$ cat config.mk
export PLATFORM = ihp-sg13g2
export DESIGN_NAME = uart_cmd_ctrl
export DESIGN_NICKNAME = d
export VERILOG_FILES = /design/src/rtl/uart_cmd_ctrl.sv
export SDC_FILE = /design/constraint.sdc
export NUM_CORES = 1
export LEC_CHECK = 0
export BUFFER_PORTS_ARGS = -buffer_cell sg13g2_buf_4
export CAP_MARGIN = 20
export CORE_MARGIN = 24
export CORE_UTILIZATION = 55
export DETAILED_ROUTE_END_ITERATION = 12
export MAX_ROUTING_LAYER = Metal4
export PLACE_DENSITY = 0.84
export SLEW_MARGIN = 20
export SYNTH_ARGS = -nofsm -noshare
export SYNTH_HDL_FRONTEND = slang
export SYNTH_SLANG_ARGS = --single-unit
$ cat constraint.sdc
create_clock -name clk -period 1.9 [get_ports clk]
set_input_delay 0.095 -clock clk [delete_from_list [all_inputs] [get_ports clk]]
set_output_delay 0.095 -clock clk [all_outputs]
set_load 0.02 [all_outputs]
$ cat src/rtl/uart_cmd_ctrl.sv
// rtl/uart_cmd_ctrl.sv - UART framed command parser driving an 8-bit register bus
module uart_cmd_ctrl #(
  parameter int unsigned TIMEOUT_CLKS = 100000,
  parameter logic [7:0]  SYNC_BYTE    = 8'hA5,
  parameter logic [7:0]  RESP_SYNC    = 8'h5A
) (
  input  logic       clk,
  input  logic       rst,
  input  logic [7:0] rx_byte,
  input  logic       rx_done,
  output logic [7:0] tx_data,
  output logic       tx_valid,
  input  logic       tx_ready,
  output logic [7:0] reg_addr,
  output logic [7:0] reg_wdata,
  output logic       reg_we,
  output logic       reg_re,
  input  logic [7:0] reg_rdata,
  output logic       frame_err
);

  localparam int unsigned CW = (TIMEOUT_CLKS > 2) ? $clog2(TIMEOUT_CLKS) : 1;
  localparam logic [CW-1:0] TO_LAST = CW'(TIMEOUT_CLKS - 1);
  localparam logic [7:0] CMD_WR = 8'h01;
  localparam logic [7:0] CMD_RD = 8'h02;
  localparam logic [7:0] ACK    = 8'h06;
  localparam logic [7:0] NAK    = 8'h15;

  typedef enum logic [3:0] {
    ST_HUNT, ST_CMD, ST_ADDR, ST_DATA, ST_CHK,
    ST_EXEC_W, ST_EXEC_R, ST_RD_WAIT, ST_RESP, ST_RESP2
  } state_t;

  state_t        state_q;
  logic          rx_done_q;
  logic [CW-1:0] cnt_q;
  logic [CW-1:0] cnt_d;
  logic [7:0]    cmd_q, addr_q, data_q, resp_q;
  logic [7:0]    tx_data_q, reg_addr_q, reg_wdata_q;
  logic          tx_valid_q, reg_we_q, reg_re_q, frame_err_q;
  logic          rx_stb;
  logic          cmd_ok;
  logic [7:0]    chk_exp;

  // Rising edge of rx_done marks one received byte regardless of how long done stays high
  assign rx_stb  = rx_done & ~rx_done_q;
  // Idle-cycle count after this cycle; the frame is abandoned when it reaches the limit
  assign cnt_d   = cnt_q + 1'b1;
  assign cmd_ok  = (cmd_q == CMD_WR) || (cmd_q == CMD_RD);
  assign chk_exp = (cmd_q == CMD_WR) ? (cmd_q ^ addr_q ^ data_q) : (cmd_q ^ addr_q);

  assign tx_data   = tx_data_q;
  assign tx_valid  = tx_valid_q;
  assign reg_addr  = reg_addr_q;
  assign reg_wdata = reg_wdata_q;
  assign reg_we    = reg_we_q;
  assign reg_re    = reg_re_q;
  assign frame_err = frame_err_q;

  // Frame parser, bus sequencer and response handshake with registered outputs
  always_ff @(posedge clk or negedge rst) begin
    if (!rst) begin
      state_q     <= ST_HUNT;
      rx_done_q   <= 1'b0;
      cnt_q       <= '0;
      cmd_q       <= '0;
      addr_q      <= '0;
      data_q      <= '0;
      resp_q      <= '0;
      tx_data_q   <= '0;
      tx_valid_q  <= 1'b0;
      reg_addr_q  <= '0;
      reg_wdata_q <= '0;
      reg_we_q    <= 1'b0;
      reg_re_q    <= 1'b0;
      frame_err_q <= 1'b0;
    end else begin
      rx_done_q   <= rx_done;
      reg_we_q    <= 1'b0;
      reg_re_q    <= 1'b0;
      frame_err_q <= 1'b0;
      unique case (state_q)
        ST_HUNT: begin
          if (rx_stb && (rx_byte == SYNC_BYTE)) begin
            state_q <= ST_CMD;
            cnt_q   <= '0;
          end
        end
        ST_CMD, ST_ADDR, ST_DATA, ST_CHK: begin
          if (rx_stb) begin
            // A byte arriving on the limit cycle is still accepted
            cnt_q <= '0;
            case (state_q)
              ST_CMD: begin
                cmd_q   <= rx_byte;
                state_q <= ST_ADDR;
              end
              ST_ADDR: begin
                addr_q  <= rx_byte;
                state_q <= (cmd_q == CMD_WR) ? ST_DATA : ST_CHK;
              end
              ST_DATA: begin
                data_q  <= rx_byte;
                state_q <= ST_CHK;
              end
              default: begin
                if (!cmd_ok || (rx_byte != chk_exp)) begin
                  resp_q      <= NAK;
                  frame_err_q <= 1'b1;
                  tx_valid_q  <= 1'b1;
                  tx_data_q   <= RESP_SYNC;
                  state_q     <= ST_RESP;
                end else if (cmd_q == CMD_WR) begin
                  reg_we_q    <= 1'b1;
                  reg_addr_q  <= addr_q;
                  reg_wdata_q <= data_q;
                  state_q     <= ST_EXEC_W;
                end else begin
                  reg_re_q    <= 1'b1;
                  reg_addr_q  <= addr_q;
                  state_q     <= ST_EXEC_R;
                end
              end
            endcase
          end else if (cnt_d == TO_LAST) begin
            state_q     <= ST_HUNT;
            frame_err_q <= 1'b1;
            cnt_q       <= '0;
          end else begin
            cnt_q <= cnt_d;
          end
        end
        ST_EXEC_W: begin
          resp_q     <= ACK;
          tx_valid_q <= 1'b1;
          tx_data_q  <= RESP_SYNC;
          state_q    <= ST_RESP;
        end
        ST_EXEC_R: begin
          state_q <= ST_RD_WAIT;
        end
        ST_RD_WAIT: begin
          resp_q     <= reg_rdata;
          tx_valid_q <= 1'b1;
          tx_data_q  <= RESP_SYNC;
          state_q    <= ST_RESP;
        end
        ST_RESP: begin
          if (tx_ready) begin
            tx_data_q <= resp_q;
            state_q   <= ST_RESP2;
          end
        end
        ST_RESP2: begin
          if (tx_ready) begin
            tx_valid_q <= 1'b0;
            tx_data_q  <= '0;
            state_q    <= ST_HUNT;
          end
        end
        default: state_q <= ST_HUNT;
      endcase
    end
  end

endmodule

# Word level (Yosys, flattened, before mapping)
# Cells that the tools add are included.
[classes] addsub=1 reduce_logical=22 n_bitwise=6 muxes=45 eq_ne=21
[ops] operator="2-to-1 mux 8 bit" count=9
[ops] operator="2-to-1 mux 17 bit" count=3
[ops] operator="case mux 17 bit (2 select lines)" count=1
[ops] operator="case mux 8 bit (4 select lines)" count=1
[ops] operator="2-to-1 mux 4 bit" count=6
[ops] operator="case mux 4 bit (6 select lines)" count=1
[ops] operator="case mux 8 bit (3 select lines)" count=1
[ops] operator="2-to-1 mux 1 bit" count=19
[ops] operator="adder 17 x 1 -> 17 bit (second input constant)" count=1
[ops] operator="== test 17 bit (second input constant)" count=1
[ops] operator="== test 4 x 3 -> 1 bit (second input constant)" count=4
[ops] operator="XOR 8 bit" count=2
[ops] operator="!= test 2 bit (second input constant)" count=6
[ops] operator="case mux 4 bit (3 select lines)" count=1
[ops] operator="AND reduction 4 bit" count=3
[ops] operator="AND reduction 5 bit" count=2
[ops] operator="AND reduction 3 bit" count=3
[ops] operator="== test 4 x 2 -> 1 bit (second input constant)" count=2
[ops] operator="== test 4 bit (second input constant)" count=2
[ops] operator="== test 8 x 1 -> 1 bit (second input constant)" count=1
[ops] operator="== test 8 x 2 -> 1 bit (second input constant)" count=1
[ops] operator="== test 8 bit (second input constant)" count=1
[ops] operator="!= test 8 bit" count=1
[ops] operator="AND reduction 6 bit" count=1
[ops] operator="18 further kinds" count=22
[word_totals] output_inout_bits=28 input_bits=20 wordCells=109 reg_bits=82

# Logic depth before layout (Yosys ltp)
# Gate-level depths: netlist of the first run.
[depth] depth_word=9 depth_mapped=11 depth_no_buf=7

# Least setup slack after synthesis of the first run
# OpenSTA, ideal clock, no wires.
[synth_path] path_kind="flip-flop to flip-flop" from="register cmd_q[6]" to="register reg_wdata_q[0] (netlist: reg_wdata[0])" arrival_ns=1.523 setup_time_ns=0.122 path_stages_with_launch=12 period_less_slack_ns=1.645 path_slack_ns=0.255 path_buffers=4 required_time_ns=1.778 cell_sequence="dfrbpq_1 or4_1 buf_4 or3_1 buf_4 nor3_1 a221oi_1 or2_1 buf_4 nor4_2 buf_8 mux2_1"
[synth_via] elab_chain_cells=7 word_cells_on_any_way=11 classes_between="3 x eq/ne; 1 x mux; 3 x bitwise; 4 x reduce/logical"
[synth_rtl] item="from (decl)" line="38" source="logic [7:0] cmd_q, addr_q, data_q, resp_q;"
[synth_rtl] item="from (signal assigned)" line="95" source="cmd_q <= rx_byte;"
[synth_rtl] item="XOR 8 bit (2 in series)" line="50" source="assign chk_exp = (cmd_q == CMD_WR) ? (cmd_q ^ addr_q ^ data_q) : (cmd_q ^ addr_q);"
[synth_rtl] item="2-to-1 mux 8 bit" line="50"
[synth_rtl] item="!= test 8 bit" line="107" source="if (!cmd_ok || (rx_byte != chk_exp)) begin"
[synth_rtl] item="logical OR 1 bit" line="107"
[synth_rtl] item="inverter 1 bit (no source line)"
[synth_rtl] item="AND reduction 5 bit (no source line) (*)"
[synth_rtl] item="to (signal assigned)" line="116" source="reg_wdata_q <= data_q;"
[synth_rtl] item="to (decl)" line="39" source="logic [7:0] tx_data_q, reg_addr_q, reg_wdata_q;"
# Every way passes the cells marked *; elsewhere a longest branch is shown, timed or not.
# A chain may end at the register's enable or synchronous reset.

# Worst setup path after layout of the first run
[layout_path] from="register cmd_q[7]" to="register reg_wdata_q[3] (netlist: reg_wdata[3])"
# The elaborated chain is that of the path after synthesis.

==> metrics.txt, run 1 <==
Post-Syn Instances=between 400 and 500; Filler Cells Inserted=about 630; Final period util=0.933; failing checks=max-fanout violations; power density cells=between 600 and 700 nW/um^2; Slew Limit Fails=0; largest family of logic cells by synthesized area=simple AND/OR/NAND/NOR gates; via/cell ratio=6.38; combinational power share=0.263; Layout area overhead=18.6%; Tapcells=0; Yosys top cell by area=dfrbpq_1; CTS tree=done; Synth top area share=0.528; Routability Congestion=roughly 0.6; Final Hold Fails=0; max-fanout violation count=1; initial core utilization=0.571; routed vias=3389; MaxCap Viol Count=0; CP Buf/Inv Count=1; mux contribution to synthesized area=0.0763; Clk Latency, worst-skew pair=0.34 ns; CTS root buf=buf_4; commonest non-fill, non-tap cell in the layout=dfrbpq_1; initial antenna violation count=0; Core Box Area=about 13000 sq um; mapped cell area=about 7600 sq um; sequential fraction of the synthesis area=0.528; post-route ant nets=0; Remaining Overflow, GRT=0; Crit-path slowest cell=or4_1; Avg Inst Size Synth=between 15 and 20 sq um; I/O pin count=48; slowest stage delay, CP=0.28 ns; top post-synthesis cells by area=dfrbpq_1, mux2_1, o21ai_1; Period minus WS final=between 1.5 and 2 ns; CTS buffer count=17; row count=30; Die Ht=roughly 170 um; clock sink count=between 80 and 90; Net Sw Frac=0.272; crit path DAT=1.99 ns; Die ar.=27400 sq um; crit end category=register; Buffers on Ports=47; TNS Setup=0 ns; Final nets=approximately 540; Multi-input gate area=3170 sq um; largest net degree at the start of global routing=17; peak supply drop=roughly 11 mV; wire length on Metal3=between 5 and 6 mm; DRT Pass-1 Iters=5; Worst Hold Class=in -> reg; Seq pwr share=0.550; final setup fails=0; simple-gate portion of the synthesized area=0.185; Max Fclk=564 MHz; Max FO, Critical Path=8; WL Metal2=approximately 7.3 mm; GRT Util Overall=0.0965; share of cells above drive strength 1=0.145; compound-gate portion of the synthesized area=0.114; xor/xnor cell area share of the yosys netlist=0.0420; register area=4020 sq um; most frequent cells in the layout=dfrbpq_1, o21ai_1, buf_4; routed wl Metal4=roughly 510 um; # diodes=0; DPL Wire Length=about 10 mm; CP Launch Type=register; DR iter-0 viols=between 200 and 250; RSZ-0062 raised after global routing=no; slew margin rel.=0.865; P_sw=0.00162 W; chip width=~170 um; first-pass GRT wire length=between 20 and 25 mm; synthesized flop and latch total=82; clock-pin slew on the worst setup and hold paths=approximately 0.030 ns; vias in the first global route=3487; final wirelength=between 10 and 15 mm; Slew @ Worst Pin=around 0.34 ns; status=finished with violations; Synthesized Nets=around 450; Leakage Power=around 330 nW; Netlist cell types=35; maximum clock path buffer count=2; Routed WL per cell=around 26 um; power consumption=0.00595 W; setup bufs post-CTS=0; DRC Markers=0; Setup Skew=about 0.008 ns; CP Class=reg -> reg; worst-path cell chain=or4_1, or3_1, nor3_1, a221oi_1, or2_1, nor4_2, buf_2, mux2_1; Pint=roughly 0.0043 W; Crit path max-delay family=simple AND/OR/NAND/NOR gates; Yosys Warn Count=1; Worst EP required=around 2.1 ns; Clock power frac=0.187; # H-tree levels=4
==> per-layer routing <==
layer	up-vias	share of wire	GRT usage
Metal5	-	0	-
Metal1	1745	-	-
Metal3	97	0.43	0.106
Metal4	0	0.037	0.00176
Metal2	1547	0.53	0.179
==> logic make-up (layout without fill, tap and decap cells) <==
group | count (synthesis) | in the layout
buffers and inverters | 49 | 153
AOI/OAI and AO/OA | 91 | 91
DFF | 82 | 82
xor gates and xnor gates | 22 | 22
and+or+nand+nor | 151 | 151
muxes | 32 | 32
==> registers in the layout, indices dropped and copies added, names as in the netlist, 8 cells and up <==
| signal | cells |
|---|---|
| addr_q | 8 |
| cmd_q | 8 |
| cnt_q | 17 |
| data_q | 8 |
| reg_addr | 8 |
| reg_wdata | 8 |
| resp_q | 8 |
| tx_data | 8 |
==> stage by stage <==
| stage | hold WS, ns | util | setup WS, ns | cells | cell area [sq um] |
|---|---|---|---|---|---|
| after floorplan | 0.127 | - | 0.255 | 427 | 7610 |
| after global placement | 0.191 | 0.619 | 0.180 | 482 | 8260 |
| after detailed placement | 0.191 | 0.619 | 0.0906 | 482 | 8260 |
| after CTS | 0.0199 | 0.677 | 0.0738 | 531 | 9020 |
| after global routing | 0.0212 | 0.677 | 0.0513 | 531 | 9020 |
| final | 0.0337 | 0.677 | 0.127 | 531 | 9020 |
==> path summary, 6_finish.rpt <==
check / cells past startpoint / startpoint / slack [ns] / endpoint
max in group asynchronous: 4 / rst / 1.01 / state_q[3]
worst max register to register: 8 / cmd_q[7] / 0.13 / reg_wdata[3]
worst min register to register: 2 / resp_q[7] / 0.29 / resp_q[7]
worst max-delay path: 8 / cmd_q[7] / 0.13 / reg_wdata[3]
worst min-delay path: 4 / tx_ready / 0.03 / tx_data[1]
min in group asynchronous: 2 / rst / 0.33 / cnt_q[15]
==> final cells by class <==
type                       count  share of cell area
multi-input combinational    296               0.352
sequential                    82               0.445
clock inverter                14             0.00844
clock buffer                  17              0.0434
timing repair buffer         104               0.141
inverter                      18              0.0109
==> power groups by stage <==
stage          logic (W)  registers (W)  clock network, W
5_1_grt          0.00172        0.00331           0.00122
6_report         0.00156        0.00327           0.00111
4_1_cts          0.00154        0.00326           0.00114
3_3_place_gp     0.00146        0.00326                 0
2_1_floorplan    0.00117        0.00322                 0
3_5_place_dp     0.00151        0.00328                 0
==> Yosys cell counts <==
master / n
or4_1: 2
inv_1: 18
or3_1: 3
nand2b_2: 1
buf_1: 17
or2_2: 1
nand2b_1: 3
nor3_1: 9
a221oi_1: 3
buf_2: 4
and4_1: 1
a22oi_1: 1
dfrbpq_1: 82
nand4_1: 7
and2_1: 6
buf_4: 8
nor2b_1: 5
nand3b_1: 3
or2_1: 4
or4_2: 1
o21ai_1: 55
and3_1: 9
buf_8: 2
a21oi_1: 26
nor3_2: 2
nand3_1: 24
nor2_1: 27
nor4_2: 2
mux2_1: 32
a21oi_2: 1
xnor2_1: 16
a21o_1: 5
xor2_1: 6
nor4_1: 6
nand2_1: 35
==> worst register-to-register path, delay by kind of cell, from the launching register on <==
kind,cells,stage delay (ns)
buffers and inverters,1,0.18
multiplexers,1,0.19
AND/OR/NAND/NOR,5,0.93
AO/OA/AOI/OAI,1,0.14
flip-flops,1,0.20
==> timing repair <==
item / in CTS / in global routing
resized for setup: 0 / 1
hold buffers: 18 / 0
endpoints found under the hold margin: 34 / 0
setup endpoints to repair: 0 / 8
No activity file was read; power rests on OpenSTA's default activity.
==> run 2, diff against run 1 <==
--- a/config.mk
+++ b/config.mk
@@ -12,6 +12,7 @@
 export DETAILED_ROUTE_END_ITERATION = 12
 export MAX_ROUTING_LAYER = Metal4
 export PLACE_DENSITY = 0.84
+export REMOVE_ABC_BUFFERS = 1
 export SLEW_MARGIN = 20
 export SYNTH_ARGS = -nofsm -noshare
 export SYNTH_HDL_FRONTEND = slang
==> run 2 against run 1 <==
Net effect:
- worst hold slack improved by 0.044 ns
- the run still ends with max-fanout violations unresolved
- clock skew fell by 0.0035 ns
- critical path depth did not move
- register-to-register slack barely moved
- cell count fell by 0.94%
- clock power barely moved
- non-clock buffer count fell by 5
- first-iteration DRC count rose by 55%
- total power fell by 0.17%
- via count rose by 0.27%
- global-route usage fell by 0.46 points
==> metrics.txt, run 2 (synthesis results as in run 1) <==
# diodes=0 (unchanged); Crit-path slowest cell=or4_1; status=finished with violations; max FFs per register=17 (unchanged); power consumption=0.00594 W (-0.17%); slowest stage delay, CP=0.28 ns (about the same); Period minus WS final=1.78 ns (+0.00519 ns); crit path DAT=1.99 ns (about the same); DRC Markers=0 (unchanged); Die ar.=27400 sq um (unchanged); non-filler cells, final=526 (-0.94%); Routed WL per cell=25.7 um (-0.77%); Routability Congestion=0.585 (-4.4%); power density cells=659 nW/um^2 (about the same); Buffers on Ports=47 (unchanged); row count=30 (unchanged); chip width=166 um (unchanged); CTS root buf=buf_4; DR iter-0 viols=329 (+55%); CTS buffer count=17 (unchanged); max-fanout violation count=1 (unchanged); Leakage Power=338 nW (+2.2%); Final period util=0.936 (+0.00273); clock sink count=82 (unchanged); Worst EP required=2.11 ns (about the same); Placed Instances=476 (-1.2%); Final Hold Fails=0 (unchanged); DPL Wire Length=10.2 mm (-1.2%); CP Class=reg -> reg; Worst Hold Class=in -> reg; Max Fclk=562 MHz (-0.29%); Slew @ Worst Pin=0.423 ns (+0.0844 ns); Max FO, Critical Path=8 (unchanged); RSZ-0062 raised after global routing=no; reg2reg setup slack=0.12 ns (about the same); DP Worst Slack=0.0273 ns (-0.0633 ns); final core utilization=0.675 (-0.00136); Core Box Area=13300 sq um (unchanged); clock-pin slew on the worst setup and hold paths=0.03 ns (about the same); GRT Util Overall=0.0919 (-0.00457); commonest non-fill, non-tap cell in the layout=dfrbpq_1; MaxCap Viol Count=0 (unchanged); Layout area overhead=18.3%; Remaining Overflow, GRT=0 (unchanged); vias in the first global route=3421 (-1.9%); peak supply drop=12.3 mV (+17%); CTS tree=done; crit end category=register; Clk Latency, worst-skew pair=0.33 ns (about the same); Slew Limit Fails=0 (unchanged); most frequent cells in the layout=dfrbpq_1, o21ai_1, buf_4; final setup fails=0 (unchanged); initial antenna violation count=0 (unchanged); routed vias=3398 (+0.27%); via/cell ratio=6.46 (+1.2%); Tapcells=0 (unchanged); TNS Setup=0 ns (unchanged); maximum clock path buffer count=2 (unchanged); first-pass GRT wire length=21.7 mm (-3.0%); Crit path max-delay family=simple AND/OR/NAND/NOR gates; slew margin rel.=0.831 (-0.0336); largest net degree at the start of global routing=17 (unchanged); CP Launch Type=register; share of cells above drive strength 1=0.150 (+0.00518); Setup Skew=0.00432 ns (-0.00354 ns); DRT Pass-1 Iters=4 (-1); final wirelength=13.5 mm (-1.7%); final worst slack=0.122 ns (-0.00519 ns); worst-path cell chain=or4_1, nor3_2, and3_1, a221oi_1, or2_1, nor4_2, buf_2, mux2_1; # H-tree levels=4 (unchanged); Filler Cells Inserted=591 (-6.6%); Die Ht=166 um (unchanged); Final nets=534 (-0.93%); Largest Register=cnt_q; CP Buf/Inv Count=1 (unchanged); failing checks=max-fanout violations; post-route ant nets=0 (unchanged); initial core utilization=0.571 (unchanged); I/O pin count=48 (unchanged)
## run 2: changes by cell type in the layout (fill, tap and decap cells not counted)
cell / delta
buf_1: -6
nor4_1: -1
nor4_2: +1
buf_4: +1
## run 2: worst min-delay path: cells and delay by family
family	cells	cell delay [ns]
AOI/OAI and AO/OA	2	0.09
buffers and inverters	1	0.06
and+or+nand+nor	1	0.10
## run 2: final timing paths
check / start / endpoint / cells past startpoint
max reg2reg: cmd_q[6] / reg_wdata[4] / 8
min reg2reg: tx_data[3] / tx_data[3] / 2
min in group asynchronous: rst / rx_done_q / 2
min: tx_ready / tx_data[6] / 4
max: cmd_q[6] / reg_wdata[4] / 8
max in group asynchronous: rst / reg_wdata[4] / 5
## run 2: stage by stage
step	hold slack (ns)	area (sq um)
floorplan	0.127	7290
global placement	0.191	8220
detailed placement	0.192	8220
CTS	0.0600	8980
global route	0.0566	9010
finish	0.0773	9010
## run 2: final cells by class
cell class,instances,area [sq um],area share
Clock buffer,17,392,0.0435
Sequential cell,82,4020,0.446
Inverter,18,98.0,0.0109
Clock inverter,14,76.2,0.00846
Timing Repair Buffer,99,1240,0.138
Multi-Input combinational cell,296,3180,0.354
## run 2: layer usage
metal   up-vias  GRT usage  wire [um]  part of all wire
Metal1     1732          -          -                 -
Metal2     1556      0.174       7220              0.53
Metal3      110     0.0996       5820              0.43
Metal4        0          0        458             0.034
Metal5        -          -          0                 0
## run 2: power breakdown
group / internal [W] / switching [W] / total [W]
clock: 0.000656 / 0.000455 / 0.00111
combinational: 0.000665 / 0.000899 / 0.00156
sequential: 0.00299 / 0.000265 / 0.00326
## run 2: what timing repair did
action	in CTS	in global routing
resized for setup	0	2
hold buffers	18	0
setup buffers	0	1
setup endpoints to repair	0	21
endpoints found under the hold margin	31	0
==> run 3, diff against run 2 <==
--- a/config.mk
+++ b/config.mk
@@ -8,10 +8,10 @@
 export BUFFER_PORTS_ARGS = -buffer_cell sg13g2_buf_4
 export CAP_MARGIN = 20
 export CORE_MARGIN = 24
-export CORE_UTILIZATION = 55
+export CORE_UTILIZATION = 30
 export DETAILED_ROUTE_END_ITERATION = 12
 export MAX_ROUTING_LAYER = Metal4
-export PLACE_DENSITY = 0.84
+export PLACE_DENSITY = 0.53
 export REMOVE_ABC_BUFFERS = 1
 export SLEW_MARGIN = 20
 export SYNTH_ARGS = -nofsm -noshare
==> run 3 against run 2 <==
Net effect:
- the flow still finishes with violations (max-fanout violations)
- maximum frequency rose by 1.1%
- routed wire length grew 6.9%
- critical path depth did not move
- core utilization down 30 points
- via count is 5.9% lower
- largest cell class unchanged
==> metrics.txt, run 3 (synthesis results as in run 1) <==
status=finished with violations; failing checks=max-fanout violations; largest net degree at the start of global routing=17 (unchanged); RR Endpoint=reg_wdata[2]; Slew @ Worst Pin=0.361 ns (-0.0626 ns); slew margin rel.=0.856 (+0.0250); Clk Latency, worst-skew pair=0.30 ns (-0.03 ns); first-pass GRT wire length=23.0 mm (+5.8%); Die ar.=43000 sq um (+57%); MaxCap Viol Count=0 (unchanged); CTS buffer count=17 (unchanged); routed vias=3198 (-5.9%); most frequent cells in the layout=dfrbpq_1, o21ai_1, buf_4; initial antenna violation count=0 (unchanged); vias in the first global route=3475 (+1.6%); Largest Register=cnt_q; # H-tree levels=4 (unchanged); Worst setup endpoint=reg_wdata[2]; Routed WL per cell=27.4 um (+6.7%); Critical Path Stages=8 (unchanged); DRC Markers=0 (unchanged); Worst EP required=2.08 ns (-0.03 ns); setup bufs post-CTS=0 (unchanged); DP Worst Slack=0.104 ns (+0.0767 ns); Core Box Area=24600 sq um (+85%); Routability Congestion=0.604 (+3.2%); final setup fails=0 (unchanged); reg2reg setup slack=0.14 ns (+0.02 ns); chip width=207 um (+25%); Period minus WS final=1.76 ns (-0.0196 ns); crit path DAT=1.94 ns (-0.05 ns); power density cells=717 nW/um^2 (+8.7%); Slew Limit Fails=0 (unchanged); # diodes=0 (unchanged); non-filler cells, final=527 (+0.19%); initial core utilization=0.309 (-0.262); Crit path max-delay family=simple AND/OR/NAND/NOR gates; DPL Wire Length=11.4 mm (+11%); slowest stage delay, CP=0.29 ns (about the same); WL Metal2=7.63 mm (+5.6%); row count=41 (+37%); clock sink count=82 (unchanged); Setup Skew=0.00960 ns (+0.00528 ns); TNS Setup=0 ns (unchanged); Max Fclk=569 MHz (+1.1%); Layout area overhead=22.8%; Reg-to-Reg Start=cmd_q[6]; Placed Instances=481 (+1.1%); wire length on Metal3=6.76 mm (+16%); I/O pin count=48 (unchanged); Final period util=0.926 (-0.0103); CP Class=reg -> reg; Tapcells=0 (unchanged); Die Ht=207 um (+25%); crit end category=register; GRT Util Overall=0.0655 (-0.0264); DR iter-0 viols=128 (-61%); Filler Cells Inserted=1546 (+160%); final wirelength=14.4 mm (+6.9%); CP Buf/Inv Count=1 (unchanged); Final Hold Fails=0 (unchanged); via/cell ratio=6.07 (-6.1%); share of cells above drive strength 1=0.150 (-0.000285); peak supply drop=8.13 mV (-34%); Reg2Reg Depth=8 (unchanged); CTS tree=done; Remaining Overflow, GRT=0 (unchanged); CP Launch Type=register; clock-pin slew on the worst setup and hold paths=0.03 ns (about the same); Crit-path slowest cell=or4_1; Final nets=535 (+0.19%); routed wl Metal4=43 um (-91%); max-fanout violation count=1 (unchanged); post-route ant nets=0 (unchanged); Worst Hold Class=in -> reg; DRT Pass-1 Iters=4 (unchanged); CTS root buf=buf_8; Buffers on Ports=47 (unchanged); Leakage Power=1020 nW (+200%); final worst slack=0.141 ns (+0.0196 ns); Hold Path Stages=3 (-1); max FFs per register=17 (unchanged); Worst Setup SP=cmd_q[6]; worst-path cell chain=or4_1, or3_2, nor3_1, a221oi_1, or2_1, nor4_2, buf_4, mux2_1; Max FO, Critical Path=8 (unchanged); maximum clock path buffer count=2 (unchanged); commonest non-fill, non-tap cell in the layout=dfrbpq_1
-- run 3: per-stage QoR --
step           power, W  area (sq um)  utilization  hold slack (ns)
6_report        0.00670          9350        0.380           0.0195
3_5_place_dp    0.00484          8260        0.335            0.194
3_3_place_gp    0.00482          8260        0.335            0.194
4_1_cts         0.00674          9330        0.379          0.00745
5_1_grt         0.00703          9350        0.380          0.00891
2_1_floorplan   0.00425          7290            -            0.127
-- run 3: worst reg2reg max path, delay by kind of cell (launching register included) --
family / cells / stage delay, ns
and+or+nand+nor: 5 / 0.98
DFF: 1 / 0.19
buffers and inverters: 1 / 0.17
muxes: 1 / 0.17
AOI/OAI and AO/OA: 1 / 0.13
-- run 3: how the worst min path moves through the flow --
stage / from / end / slack, ns
after detailed placement: rx_done / rx_done_q / 0.19
after CTS: reg_rdata[1] / resp_q[1] / 0.007
after global placement: rx_done / rx_done_q / 0.19
final: reg_rdata[1] / resp_q[1] / 0.02
after floorplan: rx_done / rx_done_q / 0.13
after global routing: rx_byte[2] / addr_q[2] / 0.009
-- run 3: report_power, final --
| part | switching [W] | internal [W] |
|---|---|---|
| registers | 0.000260 | 0.00300 |
| clock network | 0.000578 | 0.00128 |
| logic | 0.000899 | 0.000680 |
| total | 0.00174 | 0.00496 |
-- run 3: what timing repair did --
item                       CTS  global route
setup endpoints to repair    0            20
hold buffers                15             0
hold endpoints to repair    17             0
resized for setup            0             4
-- run 3: routing by layer --
metal   part of all wire  track usage  vias up
Metal5                 0            -        -
Metal4            0.0030            0        0
Metal3              0.47       0.0804       18
Metal2              0.53        0.112     1447
Metal1                 -            -     1733
-- run 3: cell type report --
type / count / area (sq um) / area share
Timing Repair Buffer: 100 / 1230 / 0.132
Inverter: 18 / 98.0 / 0.0105
Clock inverter: 14 / 76.2 / 0.00815
Clock buffer: 17 / 749 / 0.0802
Multi-Input combinational cell: 296 / 3180 / 0.340
Sequential cell: 82 / 4020 / 0.430
